This design was run with a modified .lib file in place of the original IHP SG13G2 PDK's. Gate delays, capacitances and power were changed (see the excerpt below), so these are not the results of the original IHP SG13G2. The PDK's .lef, .gds and wire RC files are unchanged.

[config.mk]
export PLATFORM = ihp-sg13g2
export DESIGN_NAME = control_multiciclo
export DESIGN_NICKNAME = d
export VERILOG_FILES = /design/src/rtl/control_multiciclo.sv
export SDC_FILE = /design/constraint.sdc
export NUM_CORES = 1
export LEC_CHECK = 0
export BUFFER_PORTS_ARGS = -buffer_cell sg13g2_buf_2
export CORE_UTILIZATION = 40
export CTS_CLUSTER_SIZE = 4
export DETAILED_ROUTE_END_ITERATION = 7
export HOLD_SLACK_MARGIN = 0.08
export LIB_FILES = /design/modified/sg13g2_stdcell_typ_1p20V_25C.lib
export PLACE_DENSITY = 0.61
export SYNTH_ARGS = -nofsm -noshare
export SYNTH_HDL_FRONTEND = slang
export SYNTH_SLANG_ARGS = --single-unit
[constraint.sdc]
create_clock -name clkIn -period 1.81 [get_ports clkIn]
set_input_delay 0.4525 -clock clkIn [delete_from_list [all_inputs] [get_ports clkIn]]
set_output_delay 0.4525 -clock clkIn [all_outputs]
set_load 0.03 [all_outputs]
[src/rtl/control_multiciclo.sv]
// Multi-cycle MIPS sequencing controller: steps each instruction through fetch/decode/exec/mem/wb.
// Optional CONTROL_ADDI_EN: decode opcode 001000 as addi; otherwise it halts as illegal.
module control_multiciclo (
   input  logic        clkIn,
   input  logic        rstIn,
   input  logic [5:0]  op,
   input  logic        zf,
   input  logic        memReady,
   output logic        pcWrite,
   output logic        pcSrc,
   output logic        irWrite,
   output logic        wEnMemoria1,
   output logic        wEnMemoria2,
   output logic        rEnMemoria2,
   output logic        mux,
   output logic        registroInstruccion,
   output logic        aluSrc,
   output logic [2:0]  aluOp,
   output logic [2:0]  estado,
   output logic        illegal,
   output logic [15:0] retired
);
   // state  | meaning
   // IDLE   | after reset, one cycle before first fetch
   // FETCH  | load IR, PC <= PC+4
   // DECODE | latch opcode, pick path
   // EXEC   | ALU operation (R funct or base+imm)
   // MEM    | data RAM access, waits for memReady
   // WB     | register bank write
   // BRANCH | beq compare, PC <= target when zf
   // HALT   | unsupported opcode, wait for reset

   typedef enum logic [2:0] {
      S_IDLE   = 3'd0,
      S_FETCH  = 3'd1,
      S_DECODE = 3'd2,
      S_EXEC   = 3'd3,
      S_MEM    = 3'd4,
      S_WB     = 3'd5,
      S_BRANCH = 3'd6,
      S_HALT   = 3'd7
   } state_t;

   typedef enum logic [2:0] {K_R, K_LW, K_SW, K_BEQ, K_ADDI, K_ILL} kind_t;

   function automatic kind_t classify(input logic [5:0] o);
      kind_t k;
      case (o)
         6'b000000: k = K_R;
         6'b100011: k = K_LW;
         6'b101011: k = K_SW;
         6'b000100: k = K_BEQ;
`ifdef CONTROL_ADDI_EN
         6'b001000: k = K_ADDI;
`endif
         default:   k = K_ILL;
      endcase
      return k;
   endfunction

   state_t      state_q, state_d;
   logic [5:0]  opreg_q, opreg_d;
   logic [15:0] retired_q, retired_d;
   kind_t       kind_q, kind_d;

   logic pcw_q, pcsrc_q, irw_q, wen1_q, wen2_q, ren2_q, mux_q, rinst_q, alusrc_q, ill_q;
   logic pcw_d, pcsrc_d, irw_d, wen1_d, wen2_d, ren2_d, mux_d, rinst_d, alusrc_d, ill_d;
   logic [2:0] aluop_q, aluop_d;

   assign kind_q = classify(opreg_q);
   assign kind_d = classify(opreg_d);

   always_comb begin
      state_d   = state_q;
      opreg_d   = opreg_q;
      retired_d = retired_q;
      case (state_q)
         S_IDLE:   state_d = S_FETCH;
         S_FETCH:  state_d = S_DECODE;
         S_DECODE: begin
            opreg_d = op;
            case (classify(op))
               K_R, K_LW, K_SW, K_ADDI: state_d = S_EXEC;
               K_BEQ:                   state_d = S_BRANCH;
               default:                 state_d = S_HALT;
            endcase
         end
         S_EXEC:   state_d = (kind_q == K_LW || kind_q == K_SW) ? S_MEM : S_WB;
         S_MEM: begin
            if (memReady) begin
               if (kind_q == K_LW) begin
                  state_d = S_WB;
               end else begin
                  state_d   = S_FETCH;
                  retired_d = retired_q + 16'd1;
               end
            end
         end
         S_WB, S_BRANCH: begin
            state_d   = S_FETCH;
            retired_d = retired_q + 16'd1;
         end
         default:  state_d = S_HALT;
      endcase
   end

   // Controls are computed for the state being entered so they register alongside it.
   always_comb begin
      pcw_d    = 1'b0;
      pcsrc_d  = 1'b0;
      irw_d    = 1'b0;
      wen1_d   = 1'b0;
      wen2_d   = 1'b0;
      ren2_d   = 1'b0;
      mux_d    = 1'b0;
      rinst_d  = 1'b0;
      alusrc_d = 1'b0;
      aluop_d  = 3'b000;
      ill_d    = 1'b0;
      case (state_d)
         S_FETCH: begin
            irw_d = 1'b1;
            pcw_d = 1'b1;
         end
         S_EXEC, S_MEM, S_WB: begin
            if (kind_d == K_R) begin
               aluop_d = 3'b010;
            end else begin
               alusrc_d = 1'b1;
            end
            if (state_d == S_MEM) begin
               ren2_d = (kind_d == K_LW);
               wen2_d = (kind_d == K_SW);
            end
            if (state_d == S_WB) begin
               wen1_d  = 1'b1;
               mux_d   = (kind_d == K_LW);
               rinst_d = (kind_d == K_R);
            end
         end
         S_BRANCH: begin
            aluop_d = 3'b001;
            pcsrc_d = 1'b1;
         end
         S_HALT:  ill_d = 1'b1;
         default: ;
      endcase
   end

   always_ff @(posedge clkIn or posedge rstIn) begin
      if (rstIn) begin
         state_q   <= S_IDLE;
         opreg_q   <= 6'd0;
         retired_q <= 16'd0;
         pcw_q     <= 1'b0;
         pcsrc_q   <= 1'b0;
         irw_q     <= 1'b0;
         wen1_q    <= 1'b0;
         wen2_q    <= 1'b0;
         ren2_q    <= 1'b0;
         mux_q     <= 1'b0;
         rinst_q   <= 1'b0;
         alusrc_q  <= 1'b0;
         aluop_q   <= 3'b000;
         ill_q     <= 1'b0;
      end else begin
         state_q   <= state_d;
         opreg_q   <= opreg_d;
         retired_q <= retired_d;
         pcw_q     <= pcw_d;
         pcsrc_q   <= pcsrc_d;
         irw_q     <= irw_d;
         wen1_q    <= wen1_d;
         wen2_q    <= wen2_d;
         ren2_q    <= ren2_d;
         mux_q     <= mux_d;
         rinst_q   <= rinst_d;
         alusrc_q  <= alusrc_d;
         aluop_q   <= aluop_d;
         ill_q     <= ill_d;
      end
   end

   // Branch PC load follows zf directly so the compare result is used in the same cycle.
   assign pcWrite             = pcw_q | ((state_q == S_BRANCH) & zf);
   assign pcSrc               = pcsrc_q;
   assign irWrite             = irw_q;
   assign wEnMemoria1         = wen1_q;
   assign wEnMemoria2         = wen2_q;
   assign rEnMemoria2         = ren2_q;
   assign mux                 = mux_q;
   assign registroInstruccion = rinst_q;
   assign aluSrc              = alusrc_q;
   assign aluOp               = aluop_q;
   assign estado              = state_q;
   assign illegal             = ill_q;
   assign retired             = retired_q;
endmodule
[ihp-sg13g2_excerpts/config.mk]
# From ihp-sg13g2/config.mk (excerpt)
# The design's config.mk overrides what is set with ?=.
export DONT_USE_CELLS += \
sg13g2_lgcp_1 \
sg13g2_sighold \
sg13g2_slgcp_1 \
sg13g2_dfrbp_2
export CORE_MARGIN ?= 17.5
export PLACE_DENSITY ?= 0.65
export MIN_ROUTING_LAYER    ?= Metal2
export MAX_ROUTING_LAYER    ?= Metal5
[ihp-sg13g2_excerpts/tech.lef]
# From ihp-sg13g2/lef/sg13g2_tech.lef (excerpt)
LAYER Metal2
  TYPE ROUTING ;
  DIRECTION VERTICAL ;
  PITCH 0.48 ;
  WIDTH 0.20 ;
END Metal2
LAYER Metal3
  TYPE ROUTING ;
  DIRECTION HORIZONTAL ;
  PITCH 0.42 ;
  WIDTH 0.20 ;
END Metal3
LAYER Metal4
  TYPE ROUTING ;
  DIRECTION VERTICAL ;
  PITCH 0.48 ;
  WIDTH 0.20 ;
END Metal4
LAYER Metal5
  TYPE ROUTING ;
  DIRECTION HORIZONTAL ;
  PITCH 0.42 ;
  WIDTH 0.20 ;
END Metal5
# From ihp-sg13g2/lef/sg13g2_stdcell.lef (excerpt)
SITE CoreSite
  CLASS CORE ;
  SIZE 0.48 BY 3.78 ;
END CoreSite
[ihp-sg13g2_excerpts/setRC.tcl]
# From ihp-sg13g2/setRC.tcl (excerpt)
# Resistance in kohm and capacitance in pF, per um of wire. Final timing uses extracted values instead.
set_layer_rc -layer Metal2 -resistance 2.53519E-03 -capacitance 1.69121E-04
set_layer_rc -layer Metal3 -resistance 1.54329E-03 -capacitance 1.82832E-04
set_layer_rc -layer Metal4 -resistance 6.31424E-04 -capacitance 1.66454E-04
set_layer_rc -layer Metal5 -resistance 6.84051E-04 -capacitance 8.57431E-05
set_wire_rc -signal -resistance 2.07259E-03 -capacitance 1.73072E-04
set_wire_rc -clock -resistance 2.48603E-03 -capacitance 1.44812E-04
[ihp-sg13g2_excerpts/modified/cells.lib]
/* modified .lib: these are not the original PDK's values */
/* Excerpt of the modified library that the flow read. It holds, for a selection of cell families,
   the type with the most total area after synthesis (run 1). Some cells of the worst setup path
   after synthesis (run 1) are included. Some of that path's arcs have their delay table, with only
   the index points near the path's slews and loads. Where several tables fit an arc's edges, the
   slowest sets its delay; tables that set no delay on this path are left out. The other tables are
   samples, cut to their first index points. Other cells, attributes and tables are omitted. */
/* /design/modified/sg13g2_stdcell_typ_1p20V_25C.lib (modified) */
library (sg13g2_stdcell_typ_1p20V_25C) {
  delay_model : table_lookup;
  capacitive_load_unit (1,pf);
  leakage_power_unit : "1pW";
  time_unit : "1ns";
  voltage_unit : "1V";
  nom_voltage : 1.2;
  power_lut_template (POWER_7x7ds1) {
    variable_1 : input_transition_time;
    variable_2 : total_output_net_capacitance;
  }
  lu_table_template (TIMING_DELAY_7x7ds1) {
    variable_1 : input_net_transition;
    variable_2 : total_output_net_capacitance;
  }
  power_lut_template (passive_POWER_7x1ds1) {
    variable_1 : input_transition_time;
  }
  cell (sg13g2_a221oi_1) {
    area : 14.5152;
    cell_leakage_power : 82.0851;
    pin (Y) {
      direction : "output";
      function : "!((A1*A2)+(B1*B2)+C1)";
      timing () {
        related_pin : "A1";
        timing_sense : negative_unate;
        timing_type : combinational;
        cell_rise (TIMING_DELAY_7x7ds1) {
          index_1 ("0.0186, 0.0966");
          index_2 ("0.001, 0.0234");
          values ( \
            "0.109994, 0.316571", \
            "0.139191, 0.347934" \
          );
        }
      }
    }
    pin (A1) {
      direction : "input";
      capacitance : 0.00219525;
    }
    pin (A2) {
      direction : "input";
      capacitance : 0.00222183;
    }
    pin (B1) {
      direction : "input";
      capacitance : 0.00216415;
    }
    pin (B2) {
      direction : "input";
      capacitance : 0.00223524;
    }
    pin (C1) {
      direction : "input";
      capacitance : 0.00211337;
    }
  }
  cell (sg13g2_and3_1) {
    area : 12.7008;
    cell_leakage_power : 85.064;
    pin (X) {
      direction : "output";
      function : "(A*B*C)";
      timing () {
        related_pin : "A";
        timing_sense : positive_unate;
        timing_type : combinational;
        cell_rise (TIMING_DELAY_7x7ds1) {
          index_1 ("0.0186, 0.0966");
          index_2 ("0.001, 0.0234, 0.039");
          values ( \
            "0.119568, 0.220126, 0.278596", \
            "0.161861, 0.263098, 0.321952" \
          );
        }
      }
    }
    pin (A) {
      direction : "input";
      capacitance : 0.00240893;
    }
    pin (B) {
      direction : "input";
      capacitance : 0.00238869;
    }
    pin (C) {
      direction : "input";
      capacitance : 0.00239636;
    }
  }
  cell (sg13g2_buf_16) {
    area : 45.36;
    cell_leakage_power : 1039.04;
    pin (X) {
      direction : "output";
      function : "A";
      timing () {
        related_pin : "A";
        timing_sense : positive_unate;
        timing_type : combinational;
        cell_rise (TIMING_DELAY_7x7ds1) {
          index_1 ("0.0966, 0.174, 0.3294");
          index_2 ("0.001, 0.3744");
          values ( \
            "0.105779, 0.190717", \
            "0.133369, 0.220585", \
            "0.173491, 0.265517" \
          );
        }
      }
    }
    pin (A) {
      direction : "input";
      capacitance : 0.0138104;
    }
  }
  cell (sg13g2_dfrbpq_1) {
    area : 48.9888;
    cell_leakage_power : 250.153;
    pin (Q) {
      direction : "output";
      function : "IQ";
      timing () {
        related_pin : "CLK";
        timing_sense : non_unate;
        timing_type : rising_edge;
        cell_rise (TIMING_DELAY_7x7ds1) {
          index_1 ("0.0186, 0.0966, 0.174");
          index_2 ("0.039, 0.0648, 0.108");
          values ( \
            "0.397308, 0.505113, 0.684426", \
            "0.454701, 0.561969, 0.741401", \
            "0.493007, 0.600258, 0.779634" \
          );
        }
      }
    }
    pin (CLK) {
      direction : "input";
      capacitance : 0.00271429;
      internal_power () {
        rise_power (passive_POWER_7x1ds1) {
          index_1 ("0.0186, 0.0966, 0.174");
          values ( \
            "0.0135876, 0.0131124, 0.0131449" \
          );
        }
      }
    }
    pin (D) {
      direction : "input";
      capacitance : 0.00139123;
    }
    pin (RESET_B) {
      direction : "input";
      capacitance : 0.00498493;
    }
    ff (IQ,IQN) {
      clear : "RESET_B'";
      clocked_on : "CLK";
      next_state : "D";
    }
  }
  cell (sg13g2_inv_1) {
    area : 5.4432;
    cell_leakage_power : 38.432;
    pin (Y) {
      direction : "output";
      function : "!(A)";
      timing () {
        related_pin : "A";
        timing_sense : negative_unate;
        timing_type : combinational;
        cell_rise (TIMING_DELAY_7x7ds1) {
          index_1 ("0.0186, 0.0966, 0.174");
          index_2 ("0.001, 0.0234");
          values ( \
            "0.03496, 0.144325", \
            "0.0677168, 0.216544", \
            "0.0840808, 0.273751" \
          );
        }
      }
    }
    pin (A) {
      direction : "input";
      capacitance : 0.0030395;
    }
  }
  cell (sg13g2_mux2_1) {
    area : 18.144;
    cell_leakage_power : 91.1454;
    pin (X) {
      direction : "output";
      function : "(!S*A0)+(S*A1)";
      timing () {
        related_pin : "S";
        timing_sense : negative_unate;
        timing_type : combinational;
        when : "(A0 * !A1)";
        cell_fall (TIMING_DELAY_7x7ds1) {
          index_1 ("0.0966, 0.174, 0.3294");
          index_2 ("0.001, 0.0234");
          values ( \
            "0.192631, 0.266557", \
            "0.216458, 0.290251", \
            "0.250636, 0.324535" \
          );
        }
      }
    }
    pin (A0) {
      direction : "input";
      capacitance : 0.0020298;
    }
    pin (A1) {
      direction : "input";
      capacitance : 0.00210577;
    }
    pin (S) {
      direction : "input";
      capacitance : 0.00368673;
    }
  }
  cell (sg13g2_nand2b_2) {
    area : 14.5152;
    pin (Y) {
      direction : "output";
      function : "!(!A_N*B)";
      timing () {
        related_pin : "B";
        timing_sense : negative_unate;
        timing_type : combinational;
        cell_fall (TIMING_DELAY_7x7ds1) {
          index_1 ("0.0186, 0.0966");
          index_2 ("0.001, 0.0468");
          values ( \
            "0.03932, 0.184607", \
            "0.0694242, 0.243638" \
          );
        }
      }
    }
    pin (A_N) {
      direction : "input";
      capacitance : 0.00193572;
    }
    pin (B) {
      direction : "input";
      capacitance : 0.00494178;
    }
  }
  cell (sg13g2_nand3_1) {
    area : 9.072;
    cell_leakage_power : 42.7206;
    pin (Y) {
      direction : "output";
      function : "!(A*B*C)";
      internal_power () {
        related_pin : "C";
        rise_power (POWER_7x7ds1) {
          index_1 ("0.0186, 0.0966");
          index_2 ("0.001, 0.0234, 0.039");
          values ( \
            "0.00305016, 0.00306562, 0.00301424", \
            "0.00277482, 0.00292725, 0.00291973" \
          );
        }
      }
    }
    pin (A) {
      direction : "input";
      capacitance : 0.0025342;
    }
    pin (B) {
      direction : "input";
      capacitance : 0.00264835;
    }
    pin (C) {
      direction : "input";
      capacitance : 0.00262167;
    }
  }
  cell (sg13g2_nor2_1) {
    area : 7.2576;
    cell_leakage_power : 38.1448;
    pin (Y) {
      direction : "output";
      function : "!(A+B)";
    }
    pin (A) {
      direction : "input";
      capacitance : 0.0022197;
    }
    pin (B) {
      direction : "input";
      capacitance : 0.00213091;
    }
  }
  cell (sg13g2_nor2b_1) {
    area : 9.072;
    pin (Y) {
      direction : "output";
      function : "!(A+!B_N)";
      timing () {
        related_pin : "B_N";
        timing_sense : positive_unate;
        timing_type : combinational;
        cell_rise (TIMING_DELAY_7x7ds1) {
          index_1 ("0.174, 0.3294");
          index_2 ("0.001, 0.0234, 0.039");
          values ( \
            "0.189214, 0.385502, 0.519658", \
            "0.234913, 0.432388, 0.566857" \
          );
        }
      }
    }
    pin (A) {
      direction : "input";
      capacitance : 0.00213414;
    }
    pin (B_N) {
      direction : "input";
      capacitance : 0.00165413;
    }
  }
  cell (sg13g2_nor4_2) {
    area : 21.7728;
    pin (Y) {
      direction : "output";
      function : "!(A+B+C+D)";
      timing () {
        related_pin : "A";
        timing_sense : negative_unate;
        timing_type : combinational;
        cell_rise (TIMING_DELAY_7x7ds1) {
          index_1 ("0.0186, 0.0966, 0.174");
          index_2 ("0.001, 0.0468");
          values ( \
            "0.165694, 0.57531", \
            "0.203623, 0.614059", \
            "0.228438, 0.643164" \
          );
        }
      }
    }
    pin (A) {
      direction : "input";
      capacitance : 0.00420398;
    }
    pin (B) {
      direction : "input";
      capacitance : 0.00417353;
    }
    pin (C) {
      direction : "input";
      capacitance : 0.0041406;
    }
    pin (D) {
      direction : "input";
      capacitance : 0.0040398;
    }
  }
  cell (sg13g2_o21ai_1) {
    area : 9.072;
    cell_leakage_power : 81.0496;
    pin (Y) {
      direction : "output";
      function : "!((A1+A2)*B1)";
      timing () {
        related_pin : "A1";
        timing_sense : negative_unate;
        timing_type : combinational;
        cell_rise (TIMING_DELAY_7x7ds1) {
          index_1 ("0.0186, 0.0966");
          index_2 ("0.001, 0.0234");
          values ( \
            "0.0661731, 0.221391", \
            "0.0943948, 0.253472" \
          );
        }
      }
    }
    pin (A1) {
      direction : "input";
      capacitance : 0.00269724;
    }
    pin (A2) {
      direction : "input";
      capacitance : 0.00267248;
    }
    pin (B1) {
      direction : "input";
      capacitance : 0.0025677;
    }
  }
  cell (sg13g2_or4_1) {
    area : 14.5152;
    cell_leakage_power : 52.1258;
    pin (X) {
      direction : "output";
      function : "(A+B+C+D)";
      timing () {
        related_pin : "A";
        timing_sense : positive_unate;
        timing_type : combinational;
        cell_rise (TIMING_DELAY_7x7ds1) {
          index_1 ("0.0186, 0.0966");
          index_2 ("0.001, 0.0234, 0.039");
          values ( \
            "0.12159, 0.246944, 0.326477", \
            "0.199134, 0.324212, 0.403772" \
          );
        }
      }
    }
    pin (A) {
      direction : "input";
      capacitance : 0.00251021;
    }
    pin (B) {
      direction : "input";
      capacitance : 0.00242224;
    }
    pin (C) {
      direction : "input";
      capacitance : 0.00239046;
    }
    pin (D) {
      direction : "input";
      capacitance : 0.00231082;
    }
  }
  cell (sg13g2_tielo) {
    area : 7.2576;
    cell_leakage_power : 29.5025;
    pin (L_LO) {
      direction : "output";
      function : "0";
    }
  }
  cell (sg13g2_xnor2_1) {
    area : 14.5152;
    cell_leakage_power : 85.6975;
    pin (Y) {
      direction : "output";
      function : "!(A^B)";
      timing () {
        related_pin : "A";
        timing_sense : non_unate;
        timing_type : combinational;
        cell_rise (TIMING_DELAY_7x7ds1) {
          index_1 ("0.0186, 0.0966");
          index_2 ("0.001, 0.0234, 0.039");
          values ( \
            "0.0712589, 0.244204, 0.362015", \
            "0.107339, 0.286344, 0.404631" \
          );
        }
      }
      internal_power () {
        related_pin : "B";
        rise_power (POWER_7x7ds1) {
          index_1 ("0.0186, 0.0966, 0.174");
          index_2 ("0.001, 0.0234");
          values ( \
            "0.00795466, 0.0079216", \
            "0.00761747, 0.00777512", \
            "0.00762305, 0.00778906" \
          );
        }
      }
    }
    pin (A) {
      direction : "input";
      capacitance : 0.00444121;
    }
    pin (B) {
      direction : "input";
      capacitance : 0.00401976;
    }
  }
}
(results with the modified .lib)
; After elaboration in Yosys (flattened, before gate mapping)
; Cells that the tools add are included.
[totals]
ff_bits = 37
latchBits = 0
ramBits = 0
rom_bits = 0
elab_cells = 90
n_memories = 0
[op_classes]
addsub = 1
mul = 0
div = 0
magnitude_cmp = 0
eq_ne = 31
shifts = 0
muxes = 30
n_bitwise = 2
n_reduce_logical = 13
[ops]
columns = operator, n
row1 = $eq 6x6->1 const B, 6
row2 = $pmux 3 s4, 3
row3 = $mux 16, 2
row4 = $pmux 16 s2, 1
row5 = $eq 3x3->1 const B, 8
row6 = $eq 3x2->1 const B, 7
row7 = $eq 6x3->1 const B, 3
row8 = $logic_not 6->1, 3
row9 = $add 16x1->16 const B, 1
row10 = $mux 1, 16
row11 = $eq 3x1->1 const B, 5
row12 = $pmux 3 s5, 1
row13 = $logic_not 3->1, 3
row14 = $mux 3, 3
row15 = $mux 6, 1
row16 = $pmux 3 s2, 1
row17 = $reduce_or 3->1, 2
row18 = $ne 2x2->1 const B, 2
row19 = $pmux 2 s2, 1
row20 = $reduce_or 4->1, 1
row21 = $reduce_and 3->1, 1
row22 = $mux 2, 1
row23 = $reduce_bool 2->1, 1
row24 = $reduce_or 2->1, 1
row25 = other kinds (3), 3

; Logic depth before layout (Yosys ltp)
; Gate-level depths: netlist (run 1).
[logic_depth]
ltp_word = 10
ltp_mapped = 7
depth_no_buf = 5

; Least setup slack after synthesis (run 1)
; No wires, ideal clock.
[synth_timing]
path_type = flip-flop to flip-flop
startpoint = reg state_q[1] (netlist: estado[1])
endpoint = reg aluop_q[1] (netlist: aluOp[1])
setup_ns = 0.190
t_arrival_ns = 1.550
required_time_ns = 1.620
path_slack_ns = 0.070
path_stages_with_launch = 7
n_path_buf = 1
synth_period_minus_slack_ns = 1.740
path_cell_list = dfrbpq_1 > buf_16 > nand2b_2 > nor2_2 > mux2_1 > nor4_2 > nor2b_1
[synth_between]
elab_chain_cells = 7
[synth_rtl]
columns = item, line_no
row1 = "start, declared", 61  ; state_t state_q, state_d;
row2 = "start signal, assigned", 167  ; state_q <= state_d;
row3 = $eq 3x2->1 *, 77  ; case (state_q)
row4 = $mux 6 *, 77
row5 = net opreg_d[3], 62  ; logic [5:0] opreg_q, opreg_d;
row6 = $eq 6x3->1 (tied with other cells), 48  ; case (o)
row7 = $pmux 3 s4 *, 48
row8 = $logic_not 3->1 *, 126  ; if (kind_d == K_R) begin
row9 = $mux 2 *, 126
row10 = $pmux 2 s2 *, 120  ; case (state_d)
row11 = net aluop_d[1], 68  ; logic [2:0] aluop_q, aluop_d;
row12 = "end signal, assigned", 179  ; aluop_q <= aluop_d;
row13 = "end, declared", 68
; The timed path passes the listed nets; every way through them passes the cells marked *.
; A chain may end at the register's enable or synchronous reset.

; Worst setup path in the final report (run 1)
[layout_timing]
startpoint = reg state_q[1] (netlist: estado[1])
endpoint = reg retired_q[6] (netlist: retired[6])
[layout_between]
elab_chain_cells = 4
[layout_rtl]
columns = item, line_no
row1 = $eq 3x3->1, 77
row2 = $reduce_or 2->1, 77
row3 = $reduce_bool 2->1 (no line), -
row4 = $reduce_and 3->1 (no line), -
row5 = "end signal, assigned", 169  ; retired_q <= retired_d;
row6 = "end, declared", 63  ; logic [15:0] retired_q, retired_d;
; Parallel ways exist; a longest one is shown, timed or not.

; Cells and area after synthesis (run 1), for the excerpt's cell types
[synth_cells_by_type]
columns = cell_type, n, total_area_um2
row1 = dfrbpq_1, 35, 1714.6
row2 = xnor2_1, 12, 174.2
row3 = nand3_1, 15, 136.1
row4 = nor2_1, 9, 65.3
row5 = nor4_2, 3, 65.3
row6 = o21ai_1, 7, 63.5
row7 = mux2_1, 3, 54.4
row8 = and3_1, 4, 50.8
row9 = buf_16, 1, 45.4
row10 = a221oi_1, 3, 43.5
row11 = nor2b_1, 4, 36.3
row12 = inv_1, 6, 32.7
row13 = nand2b_2, 1, 14.5
row14 = or4_1, 1, 14.5
row15 = tielo, 1, 7.3
row16 = types not in the excerpt (16), 59, 589.7
row17 = all cells, 164, 3108.1

; Cell delays on the worst setup path before layout (run 1)
; No wires, ideal clock.
[synth_launch]
path_type = flip-flop to flip-flop
launch_clock_arrival_ns = 0.0000
[synth_arcs]
columns = cell_type, pins, edges, in_slew_ns, fanout, output_load_pF, arc_delay_ns, t_out_ns
row1 = dfrbpq_1, CLK->Q, rise->rise, 0.0000, 2, 0.0440, 0.4047, 0.4047
row2 = buf_16, A->X, rise->rise, 0.2787, 10, 0.0263, 0.1665, 0.5712
row3 = nand2b_2, B->Y, rise->fall, 0.0373, 7, 0.0191, 0.1067, 0.6779
row4 = nor2_2, B->Y, fall->rise, 0.1038, 7, 0.0196, 0.1816, 0.8595
row5 = mux2_1, S->X, rise->fall, 0.1608, 5, 0.0129, 0.2515, 1.1110
row6 = nor4_2, A->Y, fall->rise, 0.0707, 3, 0.0063, 0.2384, 1.3494
row7 = nor2b_1, B_N->Y, rise->rise, 0.2026, 1, 0.0014, 0.2010, 1.5504
[synth_path_end]
t_arrival_ns = 1.5504
required_time_ns = 1.6200
path_slack_ns = 0.0696

(results with the modified .lib)
==> results of run 1 <==
[sequential cells by signal, summed over array words and instances, names as in the netlist]
| name | flops |
|---|---|
| aluOp | 1 |
| aluSrc | 1 |
| estado | 3 |
| illegal | 1 |
| irWrite | 1 |
| mux | 1 |
| opreg_q | 6 |
| pcSrc | 1 |
| rEnMemoria2 | 1 |
| registroInstruccion | 1 |
| retired | 16 |
| wEnMemoria1 | 1 |
| wEnMemoria2 | 1 |
[worst min-delay path by stage]
stage | startpoint | to | slack (ns) | cells past startpoint
detailed placement | retired[15] | retired[15] | 0.40 | 1
global route | retired[15] | retired[15] | 0.45 | 1
CTS | retired[15] | retired[15] | 0.42 | 1
global placement | retired[15] | retired[15] | 0.39 | 1
finish | retired[15] | retired[15] | 0.41 | 1
floorplan | opreg_q[2] | opreg_q[2] | 0.41 | 2
[what timing repair did]
action / 4_1_cts / 5_1_grt
gates resized for setup: 0 / 16
setup endpoints to repair: 0 / 13
setup buffers: 0 / 5
[layout by cell type (no fill, tap or decap)]
cell type | Yosys | final
nor2_1 | 9 | 8
buf_4 | 3 | 9
nor3_2 | 0 | 1
xor2_1 | 4 | 4
nand3_1 | 15 | 15
a21oi_1 | 4 | 3
or4_1 | 1 | 1
buf_2 | 1 | 48
inv_2 | 0 | 2
nor2b_1 | 4 | 3
tielo | 1 | 1
a221oi_1 | 3 | 3
nand2b_2 | 1 | 1
and2_2 | 0 | 1
mux2_1 | 3 | 3
o21ai_1 | 7 | 7
and4_1 | 3 | 3
and3_2 | 0 | 1
dfrbpq_1 | 35 | 32
and3_1 | 4 | 3
nor2_2 | 1 | 2
a21oi_2 | 0 | 1
xnor2_1 | 12 | 12
nor3_1 | 3 | 2
nor2b_2 | 1 | 2
nand2b_1 | 6 | 6
and2_1 | 5 | 4
or2_1 | 1 | 1
dfrbpq_2 | 0 | 3
nor4_2 | 3 | 4
buf_1 | 3 | 16
nand2_1 | 13 | 13
a21o_1 | 2 | 2
nand4_1 | 8 | 8
inv_1 | 6 | 9
[layout make-up]
| type | count | area share, % |
|---|---|---|
| clock buffer | 9 | 3.493 |
| inverter | 6 | 0.9704 |
| tie | 1 | 0.1941 |
| timing repair buffer | 64 | 14.75 |
| sequential | 35 | 46.00 |
| clock inverter | 5 | 0.7278 |
| multi-input combinational | 114 | 33.87 |
[kinds of logic (layout without fill, tap and decap cells)]
group                     count (synthesis)  after routing  share of synthesized area [%]
muxes                                     3              3                          1.751
and+or+nand+nor                          79             79                          25.04
other                                     1              1                         0.2335
DFF                                      35             35                          55.17
xor gates and xnor gates                 16             16                          7.472
buffers and inverters                    14             84                          4.904
AOI/OAI and AO/OA                        16             16                          5.429
[metrics by stage]
stage | cell area (um2) | std cells | TNS [ns] | utilization [%]
3_3_place_gp | 3495 | 215 | 0 | 47.84
2_1_floorplan | 3110 | 164 | 0 | -
6_report | 3739 | 234 | 0 | 51.19
3_5_place_dp | 3495 | 215 | -0.02038 | 47.84
5_1_grt | 3739 | 234 | 0 | 51.19
4_1_cts | 3652 | 229 | 0 | 50.00
[worst register-to-register path: stages (launching register included)]
cell	delay [ns]
dfrbpq_2	0.32
buf_2	0.14
nor3_1	0.16
nand4_1	0.25
and3_2	0.25
buf_2	0.11
nand4_1	0.09
xnor2_1	0.15
[layer usage]
layer   global-route usage [%]  vias to the layer above  share of wire (%)
Metal4                       0                        0                2.1
Metal5                       0                        -                  0
Metal3                   8.913                       28                 46
Metal2                   14.58                      639                 52
Metal1                       -                      731                  -
[power by group through the flow]
stage	Clock [W]	Combinational, W	Sequential [W]
after floorplan	0	0.000546	0.00182
after global placement	0	0.000853	0.00172
after detailed placement	0	0.000862	0.00173
after CTS	0.000422	0.000868	0.00172
after global routing	0.000462	0.00101	0.00174
final	0.000409	0.000909	0.00172
==> metrics.yaml, run 1 <==
setup_path:
  critPathTopFamily: "simple AND/OR/NAND/NOR gates"
  crit_fanout: 6
  reg2reg_slack_ns: 0.14
  rr_startpoint: "estado[1]"
  start_kind: "register"
  cp.required_ns: 1.84
  critical_path.startpoint: "estado[1]"
  crit_end: "retired[6]"
  crit_arrival_ns: 1.70
  end_kind: "register"
  cp_slowest_cell: "dfrbpq_2"
  worstPathCellList: "buf_2 -> nor3_1 -> nand4_1 -> and3_2 -> buf_2 -> nand4_1 -> xnor2_1"
  max_stage_delay_ns: 0.32
  path_buf_inv: 2
  criticalPathCategory: "reg2reg"
  r2r-end: "retired[6]"
  cp.depth: 7
  r2r_cells: 7
timing:
  hold_violations: 0
  slew_violations: 0
  tightestPinTransition_ns: 0.2903
  period_needed_ns: 1.666
  finalSetupViolCount: 0
  fin_crit_sh_pct: 92.06
  fmax_mhz: 600.1
  slew_headroom_pct: 88.42
  skew_ns: 0.008305
  whs_ns: 0.4093
  fin_ws_ns: 0.1437
  drv_fanout: 0
  rsz0062_at_grt: "no"
power_and_ir_drop:
  power_leakage_nw: 125.3
  combPwrFrac_pct: 29.9
  power_density_nw_per_um2: 812.9
  seq_power_share_pct: 56.6
  p_int_w: 0.002275
  power_w: 0.003040
  ir_drop_v: 0.005803
  p_sw_share_pct: 25.15
  p_clk_share_pct: 13.5
  p_switching_w: 0.0007646
route:
  via_per_inst: 5.974
  metal2_length_um: 3107
  drt_wl_total_um: 5936
  wl_per_cell_um: 25.37
  drt-initial-drc-count: 121
  dr.pass1.iters: 4
  num_vias: 1398
  drc: 0
  dr_wl_metal4_um: 127
  wl_metal3_um: 2701
  ant_nets: 0
cells_and_area:
  layout.nets: 241
  multi_input_area_um2: 1266
  layout-drive-gt1-share_pct: 32.05
  area.growth.synth_to_final_pct: 20.32
  fill_cells: 426
  antenna_cells: 0
  ff_latch_area_um2: 1720
clock_network:
  clk_latency_ns: 0.25
  cts_root_buf: "buf_4"
  htreeDepth: 3
  cts_buffer_depth: 2
  cts_made_buffers: 9
  cts_tree: "done"
  cts_hold_buf: 0
  clk_pin_slew_ns: 0.04
  cts_sinks: 35
worst_hold_path:
  holdCritPathClass: "reg2reg"
die:
  die_width_um: 123.2
  tap-cell-count: 0
  core_area_um2: 7305
  die_h_um: 123.2
  fp-row-count: 22
  die_area_um2: 15170
  start_util_pct: 42.55
  io_pins: 42
synthesis:
  ys_seq_area_share_pct: 55.17
  synth_top_area_share_pct: 55.17
  synth_common_cells: "dfrbpq_1 (35), nand3_1 (15), nand2_1 (13)"
  yosysMostFrequentCell: "dfrbpq_1"
  synth.area.top_cells: "dfrbpq_1 (55%), xnor2_1 (5.6%), nand3_1 (4.4%)"
  ys_warn_count: 1
  syn_area_um2: 3108
  synth_area_leader_cell: "dfrbpq_1"
  syn-instance-count: 164
  synth_cell_types: 31
  avgSynthCellArea_um2: 18.95
  ys_seq_elements: 35
  synth_fp_nets: 174
  synthFlopType: "dfrbpq_1"
global_route:
  grt_max_degree: 9
  grt_first_pass_wirelength_um: 9576
  first_global_vias: 1484
  overflow: 0
  grt_antenna_before_repair: 0
  gr-usage-all-layers_pct: 5.697
place:
  pre_cts_ws_ns: -0.02038
  place_hpwl_um: 4616
  gp_congestion: 0.4872
  io_buffers: 40
outcome:
  status: "finished, final reports clean"
flow_run:
  cap_viol_max_count: 0
No activity file was read; power rests on OpenSTA's default activity.
==> run 2, diff against run 1 <==
--- a/config.mk
+++ b/config.mk
@@ -11,7 +11,7 @@
 export DETAILED_ROUTE_END_ITERATION = 7
 export HOLD_SLACK_MARGIN = 0.08
 export LIB_FILES = /design/modified/sg13g2_stdcell_typ_1p20V_25C.lib
-export PLACE_DENSITY = 0.61
+export PLACE_DENSITY = 0.7
 export SYNTH_ARGS = -nofsm -noshare
 export SYNTH_HDL_FRONTEND = slang
 export SYNTH_SLANG_ARGS = --single-unit
(results with the modified .lib)
==> run 2 against run 1 <==
Register-to-register slack got worse by 0.03 ns. Die area did not move. Via count fell by 5.4%. Sequential share of layout area rose by 0.11 points. Clock power fell by 2%. Combinational power fell by 2%. Final area fell by 0.34%. Sequential power barely moved. Highest routed layer is now Metal5.
==> metrics.yaml, run 2 (same netlist as run 1, synthesis figures left out) <==
route:
  drt_wl_total_um: 5581  # -6.0%
  via_per_inst: 5.582  # -6.6%
  metal2_length_um: 2948  # -5.1%
  drt-initial-drc-count: 50  # -59%
  ant_nets: 0  # unchanged
  drc: 0  # unchanged
  dr.pass1.iters: 4  # unchanged
  wl_per_cell_um: 23.55  # -7.2%
  wl_metal3_um: 2584  # -4.3%
  num_vias: 1323  # -5.4%
  dr_wl_metal4_um: 9  # -93%
die:
  fp-row-count: 22  # unchanged
  start_util_pct: 42.55  # unchanged
  tap-cell-count: 0  # unchanged
  die_width_um: 123.2  # unchanged
  core_area_um2: 7305  # unchanged
  die_h_um: 123.2  # unchanged
  die_area_um2: 15170  # unchanged
  io_pins: 42  # unchanged
setup_path:
  worstPathCellList: "nand2b_2 -> buf_1 -> o21ai_1 -> nand4_1 -> nor4_2 -> nor2b_1"
  end_kind: "register"
  cp_slowest_cell: "nor4_2"
  max_stage_delay_ns: 0.30  # -0.02 ns
  crit_fanout: 5  # -1
  cp.required_ns: 1.87  # +0.03 ns
  criticalPathCategory: "reg2reg"
  crit_arrival_ns: 1.75  # +0.05 ns
  start_kind: "register"
clock_network:
  cts_buffer_depth: 2  # unchanged
  htreeDepth: 3  # unchanged
  clk_latency_ns: 0.25  # about the same
  clk_pin_slew_ns: 0.04  # about the same
  cts_tree: "done"
  cts_made_buffers: 9  # unchanged
  cts_hold_buf: 0  # unchanged
  cts_root_buf: "buf_4"
  cts_sinks: 35  # unchanged
timing:
  drv_fanout: 0  # unchanged
  slew_headroom_pct: 89.73  # +1.3 points
  fin_crit_sh_pct: 93.54  # +1.5 points
  fin_ws_ns: 0.1170  # -0.02674 ns
  period_needed_ns: 1.693  # +0.02674 ns
  fmax_mhz: 590.7  # -1.6%
  hold_violations: 0  # unchanged
  skew_ns: 0.003434  # -0.004871 ns
  slew_violations: 0  # unchanged
  tightestPinTransition_ns: 0.2574  # -0.03295 ns
  rsz0062_at_grt: "yes"
  fin_setup_tns_ns: 0  # unchanged
  finalSetupViolCount: 0  # unchanged
place:
  gp_congestion: 0.5310  # +9.0%
  place_hpwl_um: 4382  # -5.1%
  io_buffers: 40  # unchanged
  dp.cells: 217  # +0.93%
  pre_cts_ws_ns: -0.006921  # +0.01346 ns
cells_and_area:
  fin_util_pct: 51.02  # -0.17 points
  area.growth.synth_to_final_pct: 19.91
  final_common_cell: "buf_2"
  antenna_cells: 0  # unchanged
  final_cell_mix: "buf_2 (42), dfrbpq_1 (33), buf_1 (25)"
  stdcell_count: 237  # +1.3%
  layout-drive-gt1-share_pct: 26.58  # -5.5 points
  largest_reg_flops: 16  # unchanged
  layout.nets: 244  # +1.2%
outcome:
  status: "finished, final reports clean"
power_and_ir_drop:
  power_density_nw_per_um2: 808.1  # -0.59%
  ir_drop_v: 0.005099  # -12%
  power_w: 0.003012  # -0.93%
  power_leakage_nw: 123.8  # -1.2%
worst_hold_path:
  holdCritPathClass: "reg2reg"
global_route:
  gr-usage-all-layers_pct: 5.248  # -0.45 points
  grt_first_pass_wirelength_um: 8719  # -8.9%
  overflow: 0  # unchanged
  first_global_vias: 1384  # -6.7%
  grt_max_degree: 9  # unchanged
  grt_antenna_before_repair: 0  # unchanged
flow_run:
  cap_viol_max_count: 0  # unchanged
-- run 2: worst paths after layout --
path	endpoint	startpoint	slack [ns]	depth (start not counted)
max reg2reg	aluOp[1]	estado[2]	0.12	6
min	retired[15]	retired[15]	0.41	1
min in group asynchronous	retired[4]	rstIn	0.55	2
min reg2reg	retired[15]	retired[15]	0.41	1
max	aluOp[1]	estado[2]	0.12	6
max in group asynchronous	retired[2]	rstIn	0.80	4
-- run 2: power breakdown --
group | internal (W) | switching (W) | total (W)
sequential | 0.00163 | 0.0000862 | 0.00172
combinational | 0.000406 | 0.000487 | 0.000893
clock | 0.000231 | 0.000171 | 0.000402
total | 0.00227 | 0.000744 | 0.00301
-- run 2: metrics by stage --
step                      area, um2  hold WS [ns]
after floorplan                3110        0.4057
after global placement         3505        0.3941
after detailed placement       3505        0.3958
after CTS                      3663        0.4146
after global routing           3727        0.4451
final                          3727        0.4089
-- run 2: worst max-delay path: cells and delay by family, from the launching register on --
family                 cells  cell delay [ns]
and+or+nand+nor            4             0.99
DFF                        1             0.26
buffers and inverters      1             0.14
AOI/OAI and AO/OA          1             0.13
-- run 2: timing repair --
item / in CTS / in global routing
gates resized for setup: 0 / 6
endpoints found under the setup margin: 0 / 14
setup buffers: 0 / 6
-- run 2: layout make-up --
| type | instances | area (um2) |
|---|---|---|
| fillers | 446 | 3578 |
| flip-flops and latches | 35 | 1718 |
| multi-input cells | 114 | 1245 |
| repair buffers | 67 | 562.5 |
| clock buffers | 9 | 130.6 |
| inverters | 6 | 36.29 |
| clock inverters | 5 | 27.22 |
| tie cells | 1 | 7.258 |
-- run 2: per-layer routing --
metal	vias up	share of wire, %	global-route usage (%)
Metal5	-	0.68	0
Metal2	569	53	12.29
Metal3	11	46	9.074
Metal1	737	-	-
Metal4	6	0.16	0
